==> src/rtl/phase0_pkg.sv <==
// Shared types and helpers for the phase0 lookup arbiter: default BRAM widths,
// the in-flight lookup tag and a one-hot decoder for requester indices.
package phase0_pkg;

  localparam int DEFAULT_ADDR_WIDTH = 16;
  localparam int DEFAULT_DATA_WIDTH = 16;

  // Tag ids are sized for the largest supported requester count; callers
  // truncate the decoded vector down to their own NUM_REQ.
  localparam int TAG_ID_WIDTH = 8;
  localparam int MAX_REQ      = 1 << TAG_ID_WIDTH;

  typedef struct packed {
    logic                    valid;
    logic [TAG_ID_WIDTH-1:0] id;
  } lookup_tag_t;

  function automatic logic [MAX_REQ-1:0] onehot_from_index(input logic [TAG_ID_WIDTH-1:0] idx);
    logic [MAX_REQ-1:0] vec;
    vec      = '0;
    vec[idx] = 1'b1;
    return vec;
  endfunction

endpackage

==> src/rtl/phase0_lookup_arbiter_rr_arbiter.sv <==
// Combinational round-robin arbiter: searches from last_grant+1 upward
// (wrapping) and returns the first requester found as one-hot and index.
module rr_arbiter #(
  parameter  int NUM_REQ   = 4,
  localparam int IDX_WIDTH = $clog2(NUM_REQ)
) (
  input  logic [NUM_REQ-1:0]   req,
  input  logic [IDX_WIDTH-1:0] last_grant,
  output logic [NUM_REQ-1:0]   grant,
  output logic [IDX_WIDTH-1:0] grant_idx
);

  always_comb begin
    logic                 found;
    logic [IDX_WIDTH-1:0] cand;
    grant     = '0;
    grant_idx = '0;
    found     = 1'b0;
    cand      = '0;
    for (int k = 1; k <= NUM_REQ; k++) begin
      cand = IDX_WIDTH'((int'(last_grant) + k) % NUM_REQ);
      if (!found && req[cand]) begin
        found       = 1'b1;
        grant[cand] = 1'b1;
        grant_idx   = cand;
      end
    end
  end

endmodule

==> src/rtl/phase0_lookup_arbiter.sv <==
// Shares one synchronous-read phase0 BRAM between NUM_REQ requesters with
// round-robin arbitration, tagging each lookup so its result returns to its issuer.
module phase0_lookup_arbiter
  import phase0_pkg::*;
#(
  parameter int NUM_REQ    = 4,
  parameter int ADDR_WIDTH = DEFAULT_ADDR_WIDTH,
  parameter int DATA_WIDTH = DEFAULT_DATA_WIDTH,
  parameter int RD_LATENCY = 1,
  parameter int CNT_WIDTH  = 32
) (
  input  logic                          clka,
  input  logic                          rst_n,
  input  logic [NUM_REQ-1:0]            req_valid,
  input  logic [NUM_REQ*ADDR_WIDTH-1:0] req_addr,
  output logic [NUM_REQ-1:0]            req_ready,
  output logic                          bram_ena,
  output logic [ADDR_WIDTH-1:0]         bram_addra,
  input  logic [DATA_WIDTH-1:0]         bram_douta,
  output logic [NUM_REQ-1:0]            resp_valid,
  output logic [DATA_WIDTH-1:0]         resp_data,
  output logic [CNT_WIDTH-1:0]          lookup_count
);

  localparam int IDX_WIDTH = $clog2(NUM_REQ);

  logic [NUM_REQ-1:0]   req_live;
  logic [NUM_REQ-1:0]   grant;
  logic [IDX_WIDTH-1:0] grant_idx;
  logic [IDX_WIDTH-1:0] last_grant;
  logic                 transfer;
  lookup_tag_t          tag_pipe [RD_LATENCY];
  lookup_tag_t          tag_last;

  // Nothing is granted while reset is held, so no lookup can slip in during reset.
  assign req_live = req_valid & {NUM_REQ{rst_n}};

  rr_arbiter #(.NUM_REQ(NUM_REQ)) u_rr_arbiter (
    .req        (req_live),
    .last_grant (last_grant),
    .grant      (grant),
    .grant_idx  (grant_idx)
  );

  assign transfer  = |grant;
  assign req_ready = grant;
  assign bram_ena  = transfer;
  assign tag_last  = tag_pipe[RD_LATENCY-1];

  always_comb begin
    bram_addra = '0;
    for (int i = 0; i < NUM_REQ; i++) begin
      if (grant[i]) bram_addra = req_addr[i*ADDR_WIDTH +: ADDR_WIDTH];
    end
  end

  // Tag pipeline mirrors the BRAM read latency so the tag emerges with its data.
  always_ff @(posedge clka or negedge rst_n) begin
    if (!rst_n) begin
      last_grant <= IDX_WIDTH'(NUM_REQ - 1);
      for (int s = 0; s < RD_LATENCY; s++) tag_pipe[s] <= '0;
    end else begin
      if (transfer) last_grant <= grant_idx;
      tag_pipe[0] <= '{valid: transfer, id: TAG_ID_WIDTH'(grant_idx)};
      for (int s = 1; s < RD_LATENCY; s++) tag_pipe[s] <= tag_pipe[s-1];
    end
  end

  always_ff @(posedge clka or negedge rst_n) begin
    if (!rst_n) begin
      resp_valid <= '0;
      resp_data  <= '0;
    end else if (tag_last.valid) begin
      resp_valid <= NUM_REQ'(onehot_from_index(tag_last.id));
      resp_data  <= bram_douta;
    end else begin
      resp_valid <= '0;
    end
  end

  always_ff @(posedge clka or negedge rst_n) begin
    if (!rst_n) begin
      lookup_count <= '0;
    end else if (transfer && lookup_count != '1) begin
      lookup_count <= lookup_count + CNT_WIDTH'(1);
    end
  end

endmodule
==> config.mk <==
export PLATFORM = asap7
export DESIGN_NAME = phase0_lookup_arbiter
export DESIGN_NICKNAME = d
export VERILOG_FILES = /design/src/rtl/phase0_pkg.sv /design/src/rtl/phase0_lookup_arbiter_rr_arbiter.sv /design/src/rtl/phase0_lookup_arbiter.sv
export SDC_FILE = /design/constraint.sdc
export NUM_CORES = 1
export LEC_CHECK = 0
export ABC_AREA = 1
export BUFFER_PORTS_ARGS = -buffer_cell BUFx2_ASAP7_75t_R
export CAP_MARGIN = 30
export CORE_ASPECT_RATIO = 1.1
export CORE_MARGIN = 1.2
export CORE_UTILIZATION = 30
export CORNER = BC
export DETAILED_ROUTE_END_ITERATION = 6
export PLACE_DENSITY = 0.54
export SLEW_MARGIN = 10
export SYNTH_ARGS = -nofsm -noshare
export SYNTH_HDL_FRONTEND = slang
export SYNTH_SLANG_ARGS = --single-unit
==> constraint.sdc <==
# times in ps, capacitances in fF
create_clock -name clka -period 730 [get_ports clka]
set_clock_uncertainty 20 [all_clocks]
set_input_delay 36.5 -clock clka [delete_from_list [all_inputs] [get_ports clka]]
set_output_delay 36.5 -clock clka [all_outputs]
set_load 0.5 [all_outputs]
==> results of run 1 <==
==> layout make-up <==
type                            instances  share of cell area, %
Multi-Input combinational cell        349                  43.77
Sequential cell                        57                  25.33
Timing Repair Buffer                  196                  17.67
Inverter                               75                  3.965
Tap cell                              112                  3.828
Tie cell                               57                  2.923
Clock buffer                           15                  2.512
==> through the flow <==
stage	setup WS [ps]	hold WS [ps]	util (%)
after global placement	246.5	16.83	37.83
after CTS	283.8	4.396	40.50
after detailed placement	288.6	17.11	38.37
after floorplan	428.0	-9.292	-
after global routing	267.2	3.776	40.50
final	283.2	6.304	40.50
==> flip-flops by register name, indices dropped and copies added (netlist names) <==
register      count
tag_last          3
resp_data        16
resp_valid        4
last_grant        2
lookup_count     32
==> worst paths after layout <==
check | from | endpoint | cells past startpoint
min reg2reg | lookup_count[31] | lookup_count[31] | 1
max in group asynchronous | rst_n | last_grant[1] | 2
max | last_grant[0] | bram_addra[2] | 11
min in group asynchronous | rst_n | resp_data[2] | 2
min | bram_douta[2] | resp_data[2] | 4
max reg2reg | last_grant[0] | lookup_count[21] | 12
==> synthesized netlist by cell type <==
cell type	instances
INVx2_ASAP7_75t_R	1
AO21x1_ASAP7_75t_R	20
NOR3x1_ASAP7_75t_R	3
NAND2x1_ASAP7_75t_R	135
DFFASRHQNx1_ASAP7_75t_R	57
BUFx3_ASAP7_75t_R	1
INVx5_ASAP7_75t_R	1
AO22x1_ASAP7_75t_R	20
NOR2x2_ASAP7_75t_R	8
INVx1_ASAP7_75t_R	72
TIEHIx1_ASAP7_75t_R	1
OR2x2_ASAP7_75t_R	10
NAND2x2_ASAP7_75t_R	5
BUFx6f_ASAP7_75t_R	9
OA211x2_ASAP7_75t_R	1
AOI22x1_ASAP7_75t_R	7
INVx3_ASAP7_75t_R	1
AND4x1_ASAP7_75t_R	1
AND2x2_ASAP7_75t_R	2
NAND3x1_ASAP7_75t_R	15
AOI21x1_ASAP7_75t_R	15
OAI21x1_ASAP7_75t_R	11
NOR2x1_ASAP7_75t_R	46
BUFx2_ASAP7_75t_R	6
AND3x1_ASAP7_75t_R	14
XOR2x2_ASAP7_75t_R	31
OA21x2_ASAP7_75t_R	2
XOR2x1_ASAP7_75t_R	1
XNOR2x2_ASAP7_75t_R	1
BUFx12f_ASAP7_75t_R	1
NOR3x2_ASAP7_75t_R	1
==> what timing repair did <==
| action | CTS | global route |
|---|---|---|
| hold endpoints to repair | 16 | 0 |
| setup buffers | 0 | 0 |
| hold buffers | 32 | 0 |
| resized for setup | 0 | 0 |
==> cells in the final DEF (no fill, tap or decap), drive strengths merged <==
master,instances
TIEHI,57
OAI21,11
AND2,2
OA21,2
NOR2,54
DFFASRHQN,57
AO21,20
AO22,20
OR2,10
AOI21,15
OA211,1
XOR2,32
INV,75
AND4,1
NOR3,4
NAND2,140
AND3,14
AOI22,7
BUF,211
XNOR2,1
NAND3,15
==> power by group through the flow <==
stage | registers (mW) | logic (mW) | clock network, mW
2_1_floorplan | 0.163 | 0.569 | 0
6_report | 0.173 | 0.713 | 0.118
3_5_place_dp | 0.176 | 0.717 | 0
5_1_grt | 0.176 | 0.753 | 0.125
3_3_place_gp | 0.175 | 0.652 | 0
4_1_cts | 0.174 | 0.723 | 0.121
==> metal layers <==
| layer | wire length [um] | track usage (%) | up-vias |
|---|---|---|---|
| M1 | - | - | 1977 |
| M5 | 39 | 1.719 | 0 |
| M2 | 570 | 13.16 | 2586 |
| M3 | 662 | 11.67 | 251 |
| M7 | 0 | 0 | - |
| M4 | 208 | 4.134 | 43 |
| M6 | 0 | 0 | 0 |
==> critical path: stages (launching register included) <==
cell,delay (ps)
DFFASRHQNx1_ASAP7_75t_R,93
INVx5_ASAP7_75t_R,33
NOR2x2_ASAP7_75t_R,20
NAND2x1_ASAP7_75t_R,14
NAND2x1_ASAP7_75t_R,11
NOR2x2_ASAP7_75t_R,16
INVx1_ASAP7_75t_R,15
OA21x2_ASAP7_75t_R,21
OAI21x1_ASAP7_75t_R,46
AO22x1_ASAP7_75t_R,32
OR2x2_ASAP7_75t_R,15
BUFx2_ASAP7_75t_R,12
==> cells by family after synthesis <==
group / share of synthesized area [%]
buffers and inverters: 8.503
flip-flops: 33.51
other: 0.06784
XOR/XNOR: 8.232
AO/OA/AOI/OAI: 13.57
AND/OR/NAND/NOR: 36.11
==> summary by stage, run 1 <==
Critical path
The critical setup path kind is reg -> out. The endpoint type of the worst setup path is a primary output. STA classifies the critical path startpoint as a register.

For the worst setup path, the data required time is 674 ps. The maximum fanout count along the critical path is 18. Data arrives at the worst endpoint at between 300 and 400 ps. The worst reg-to-reg setup slack is 284 ps.

Yosys
For this run, the number of Yosys warnings is 1. The cell accounting for the most synthesized area is DFFASRHQNx1_ASAP7_75t_R. The count of unique library cells instantiated by Yosys is 31. The post-synthesis sequential area ratio is 33.51%. In the post-synthesis netlist, the biggest area contributors are DFFASRHQNx1_ASAP7_75t_R 34%, NAND2x1_ASAP7_75t_R 18%, XOR2x2_ASAP7_75t_R 7.7%. The number of storage elements in the synthesis netlist is 57.

The post-synth design cell area is roughly 64 um2. After technology mapping, the gate count stands at between 400 and 500. In this run the biggest area consumer among cell types represents 33.51% of the synthesized area. A synthesized cell averages approximately 0.13 um2.

Cells and area
Cells with a size suffix above 1 make up between 30% and 40% of the layout. Registers take roughly 22 um2. Summing all multi-input logic gate instances after layout gives about 37 um2. The repair_antennas step left the layout with diodes totalling 0.

After the last flow step, the layout net total stands at between 800 and 900. The synthesis-to-layout area growth is 32.32%. Fill cells in the final layout number around 1100.

The post-route cell area is around 85 um2. The filler-free cell count of the finished design is 861.

Global route
The total global-route track usage is between 6 and 7%. The number of global-route vias before repair is about 4800. The global route total overflow is 0. The first-pass GRT wire length is approximately 2400 um. The largest net degree at the start of global routing is slightly below 60.

Power and ir drop
In this run the power density over the cells is 11770 mW/mm2. Combinational cells account for 71.0% of the total power. The portion of total power attributed to the clock network is between 10% and 20%.

The standby leakage power is 44.80 nW. Sequential cells account for between 15 and 20% of the total power. The fraction of power spent switching nets is a little under half.

After layout, the design draws a total of roughly 1 mW. The switching component of the power is 471.9 uW. The worst ir drop on vdd is roughly 0.0031 V.

The internal power summed over all cells is about 530 uW.

Floorplanning
Once the floorplan was initialized, standard cells occupied 30.61% of the core. Measured along the x axis, the die boundary spans 16.38 um. After floorplanning, the core was divided into 56 placement rows.

The top-level port count is between 150 and 200. The die is roughly 18 um tall. The area of the core is approximately 210 um2. The total die area is 291.1 um2.

Timing
Summed over all failing endpoints, the final setup total negative slack is 0 ps. At the pin with the least slew margin, the transition time is around 150 ps. The final number of max-transition violations was 0. The final hold violation count is 0.

Setup violations remaining at the end of the flow were counted as 0. Setup repair after global routing left no endpoint under its margin. The share of the clock period used by the worst path after layout is between 60% and 70%.

The relative max-transition margin is 54.06%. The routed design could run at a clock period as short as 446.8 ps. The fmax is between 2000 and 2500 MHz.

Routing
The detailed-routing iteration count for the pre-antenna-repair pass is 4. For this block, the via count after detailed routing is ~5000. The DRC violation count after routing is 0. The average wire per cell in the routed design is around 1.7 um. The detailed router finished its first iteration with a little over 70 violations. The count of nets left with antenna violations once routing finished came out at 0. The routed design has ~1500 um of wire. The number of vias per cell is 5.641.

Place
The number of placed instances, taps included, is between 800 and 900. The count of input and output buffers is about 160. The placer congestion estimate is ~0.56. The half-perimeter wire length after detailed placement is roughly 1200 um.

Once placement finished, the instance area stood at about 80 um2.

Clock network
The clock drives 57 sinks. The root cell of the clock tree is BUFx4_ASAP7_75t_R. The source-to-sink clock delay at the later pin of the worst-skew pair is between 40 and 50 ps.

The H-tree was split into 3 levels. The number of buffers between clock root and the deepest sink is 2. TritonCTS built the clock tree. The clock transition time at the flip-flop clock pins of the worst setup and hold paths is 15 ps. The number of buffers inserted during clock tree synthesis is 9.

Worst hold path
The path type of the worst min-delay path is in -> reg.

Run status
The flow ran to the end, and the final reports show no timing, DRC or antenna violations.

Run
Across the run, the number of max-cap violations was 0.
No activity file was read; power rests on OpenSTA's default activity.
==> run 2, diff against run 1 <==
--- a/config.mk
+++ b/config.mk
@@ -5,7 +5,7 @@
 export SDC_FILE = /design/constraint.sdc
 export NUM_CORES = 1
 export LEC_CHECK = 0
-export ABC_AREA = 1
+export ABC_AREA = 0
 export BUFFER_PORTS_ARGS = -buffer_cell BUFx2_ASAP7_75t_R
 export CAP_MARGIN = 30
 export CORE_ASPECT_RATIO = 1.1
@@ -13,7 +13,7 @@
 export CORE_UTILIZATION = 30
 export CORNER = BC
 export DETAILED_ROUTE_END_ITERATION = 6
-export PLACE_DENSITY = 0.54
+export PLACE_DENSITY = 0.58
 export SLEW_MARGIN = 10
 export SYNTH_ARGS = -nofsm -noshare
 export SYNTH_HDL_FRONTEND = slang
==> constraint.sdc (replaced) <==
# times in ps, capacitances in fF
create_clock -name clka -period 370 [get_ports clka]
set_clock_uncertainty 20 [all_clocks]
set_input_delay 18.5 -clock clka [delete_from_list [all_inputs] [get_ports clka]]
set_output_delay 18.5 -clock clka [all_outputs]
set_load 0.5 [all_outputs]
==> run 2 against run 1 <==
Effect of this change:
- register-to-register slack got worse by 250 ps
- core utilization increased by 4.9 points
- non-clock buffer count increased by 41
- sequential share of layout area is 4.0 points higher
- sequential power rose by 120%
- wire length down 6.3%
- critical path depth fell by 1
- final cell count is 14% lower
- critical path type unchanged
==> summary by stage, run 2 <==
Yosys
In the post-synthesis netlist, the biggest area contributors are DFFASRHQNx1_ASAP7_75t_R 43%, XNOR2x1_ASAP7_75t_R 7.0%, AO21x1_ASAP7_75t_R 6.6%. The synthesized netlist contains 41 unique library cells. The number of storage elements in the synthesis netlist is 57. In this run the biggest area consumer among cell types represents between 40% and 50% of the synthesized area.

The synthesized instance count is 350. The number of warnings reported in the yosys synthesis log is 1. Of all flip-flops after synthesis, the portion carrying an async set or reset was 100.0%. Among all cell types in the netlist, the one instantiated most often is INVx1_ASAP7_75t_R. Of all cell types, the one taking the most synthesized area is DFFASRHQNx1_ASAP7_75t_R. The most used flip-flop cell after synthesis is DFFASRHQNx1_ASAP7_75t_R. Of the synthesized area, sequential elements account for between 40% and 50%. The mapped netlist covers about 50 um2. The average cell area after synthesis is about 0.14 um2. Ranked by instance count, the synthesized netlist is headed by 71 x INVx1_ASAP7_75t_R, 57 x DFFASRHQNx1_ASAP7_75t_R, 38 x AO21x1_ASAP7_75t_R.

Global route
The first-pass GRT wire length is 2135 um. The busiest layer in global routing is M3. Entering global routing, the biggest net connects just over 40 pins. For this run, global-route usage on M4 was measured as about 2.5%.

The global-route M2 utilization is approximately 14%. The global routing usage on M3 is between 10 and 15%. The number of global-route vias before repair is roughly 4400. After global routing the overflow that remains totals 0. The total global-route track usage is 7.126%.

Cells and area
The synthesis-to-layout area growth is 47.20%. Cells with a size suffix above 1 make up between 50 and 60% of the layout. The number of fillers in the final layout is 800. The post-layout net count is 727. The number of antenna diodes in the final layout is 0. Leaving out fill and tap cells, the most frequent cell in the layout is BUFx2_ASAP7_75t_R. The register name with the most flops is lookup_count. The library cells used most frequently in the layout, excluding fill and tap cells, are 228 x BUFx2_ASAP7_75t_R, 67 x INVx1_ASAP7_75t_R, 57 x DFFASRHQNx1_ASAP7_75t_R, 57 x TIEHIx1_ASAP7_75t_R, 37 x AO21x1_ASAP7_75t_R. The post-route cell area is roughly 74 um2. The register with the most flip-flops in the layout has 32 of them. The end-of-flow core utilization is 45.45%. The largest registers in the layout are lookup_count: 32 flops, resp_data: 16 flops, resp_valid: 4 flops.

Place
The pre-CTS setup slack is about 28 ps. The congestion estimate from routability-driven global placement came to 0.5596. The total cell area at the placement stage is between 60 and 70 um2. Once detailed placement completed, the half-perimeter wirelength came to 1037 um. Buffers placed on the I/O ports in this run total 158.

Run
The max capacitance violation total is 0.

Worst hold path
The critical hold path startpoint is req_valid[3]. The worst hold path passes through 5 cells. The sink of the worst hold path is tag_last[1]. The worst hold path belongs to the class in -> reg.

Critical path
The critical path launch point type is a register. The critical setup path kind is reg -> out. The endpoint identified for the worst register-to-register timing path is lookup_count[23]. The worst flop-to-flop path startpoint is lookup_count[1]. The critical path starts at last_grant[0].

In this run the worst path has a maximum fanout of 17. The cell depth of the worst flop-to-flop path is 8. For the worst setup path, the data required time is about 330 ps. The arrival time reported for the critical path endpoint is 317 ps. The endpoint type of the worst setup path is a primary output. The worst register-to-register path has a setup slack of between 20 and 30 ps.

In this design, the stage delay of the slowest critical-path cell is roughly 57 ps. The slowest stage of the critical path belongs to the cell DFFASRHQNx1_ASAP7_75t_R. The critical path goes through INVx2 -> AO21x1 -> AOI22x1 -> AND3x2 -> AOI221x1 -> INVx2 -> BUFx6f -> AO222x2 -> AO21x1 -> BUFx2.

Floorplanning
Once the floorplan was initialized, standard cells occupied 30.87% of the core. The area of the core is approximately 160 um2. The top-level port count is between 150 and 200. The total number of placement rows is 49. The die is ~16 um tall.

The die covers 234.7 um2. The die is approximately 15 um wide.

Timing
The final hold violation count is 0. The final number of max-transition violations came to 0. The routed design could run at a clock period as short as about 360 ps. The relative max-transition margin is about two thirds.

Final hold analysis gives a worst-case slack of just over 8 ps. The number of setup violations in the final report is 0. Setup slack closes at between 10 and 15 ps. Setup repair after global routing could not meet its margin everywhere. For this run, the top clock speed supported by timing is around 2800 MHz. Dividing the final minimum period by the clock period gives roughly 96%. For the pin with the worst max-slew slack, the measured transition is approximately 100 ps.

Power and ir drop
The analysis attributes to cell leakage a power of ~41 nW. Net switching is a little over a third of the power. The design draws approximately 1.5 mW. Combinational cells account for 57.9% of the total power. The relative contribution of sequential cells to total power is a little over a quarter. In this run, the clock network consumes 15.8% of the power.

Across the VDD grid, the largest voltage drop is around 0.0032 V. In this run the power density over the cells is between 15000 and 20000 mW/mm2. The switching component of the power is between 500 and 600 uW. Internal power comes to just over 900 uW.

Clock network
The number of buffers inserted during clock tree synthesis is 9. Counting every sink on the clock net gives 57. The clock passes through at most 2 buffers. The clock transition time at the flip-flop clock pins of the worst setup and hold paths is 14 ps. The clock tree from TritonCTS is built. The source-to-sink clock delay at the later pin of the worst-skew pair is 45 ps. The root cell of the clock tree is BUFx4_ASAP7_75t_R. The H-tree depth reported by CTS is 3.

Run status
The run finished with clean final reports.

Routing
The number of vias per cell is about 6. Across all layers, the routed design uses 4458 vias. The number of nets with antenna violations after detailed routing is 0. The detailed-routing iteration count for the pre-antenna-repair pass is 3.

After detailed routing, the average wire length per cell comes to 1.868 um. The routed design has ~1400 um of wire. The DRC violation count after routing is 0.

For this block, the initial DRC count from the detailed router was approximately 120.
[run 2: cell count changes after synthesis, moves of 15 or more]
cell	before	now
AO222x2_ASAP7_75t_R	0	16
AO22x1_ASAP7_75t_R	20	2
AO21x1_ASAP7_75t_R	20	38
NOR2x1_ASAP7_75t_R	46	5
AND2x2_ASAP7_75t_R	2	29
NAND2x1_ASAP7_75t_R	135	3
XNOR2x1_ASAP7_75t_R	0	20
XOR2x2_ASAP7_75t_R	31	0
NAND3x1_ASAP7_75t_R	15	0
[run 2: worst max-delay path, delay by kind of cell (launching register included)]
kind	cells	cell delay (ps)
AO/OA/AOI/OAI	5	113
buffers and inverters	4	61
flip-flops	1	57
AND/OR/NAND/NOR	1	34
[run 2: logic make-up (layout without fill, tap and decap cells)]
family                    Yosys count  in the layout  share of synthesized area (%)
and+or+nand+nor                   107            107                          20.79
buffers and inverters              85            324                          9.202
AOI/OAI and AO/OA                  74             74                          17.85
DFF                                57             57                          43.16
xor gates and xnor gates           26             26                          8.911
other                               1             57                        0.08736
[run 2: power groups by stage]
stage | clock [mW] | sequential [mW] | combinational [mW]
after floorplan | 0 | 0.375 | 0.580
after global placement | 0 | 0.389 | 0.771
after detailed placement | 0 | 0.389 | 0.775
after CTS | 0.235 | 0.384 | 0.846
after global routing | 0.242 | 0.389 | 0.889
final | 0.230 | 0.384 | 0.846
[run 2: area by class of cell]
type,count,area (um2),area share (%)
well taps,98,2.858,3.877
clock buffers,15,2.143,2.908
repair buffers,237,17.53,23.78
multi-input cells,207,23.82,32.32
inverters,72,3.251,4.411
flip-flops and latches,57,21.61,29.32
tie cells,57,2.493,3.383
[run 2: repair_timing]
item,CTS,global route
endpoints found under the setup margin,16,17
gates resized for setup,3,4
pin swaps,0,1
setup buffers,2,0
endpoints found under the hold margin,73,0
hold buffers,70,0
[run 2: how the worst max path moves through the flow]
stage,slack (ps),to,cells past startpoint
2_1_floorplan,65,lookup_count[17],11
3_3_place_gp,35,lookup_count[23],8
3_5_place_dp,28,bram_addra[0],9
4_1_cts,1,bram_addra[0],9
5_1_grt,-0.6,bram_addra[0],9
6_report,14,bram_addra[3],10
[run 2: routing by layer]
| metal | wire length (um) | part of all wire, % | up-vias |
|---|---|---|---|
| M7 | 0 | 0 | - |
| M6 | 0 | 0 | 0 |
| M5 | 156 | 11 | 0 |
| M4 | 119 | 8.6 | 133 |
| M3 | 651 | 47 | 286 |
| M2 | 460 | 33 | 2343 |
| M1 | - | - | 1696 |
[run 2: metrics by stage]
step	cells	TNS [ps]
global placement	656	0
floorplan	406	0
detailed placement	656	0
global route	743	-0.5525
CTS	743	0
finish	743	0
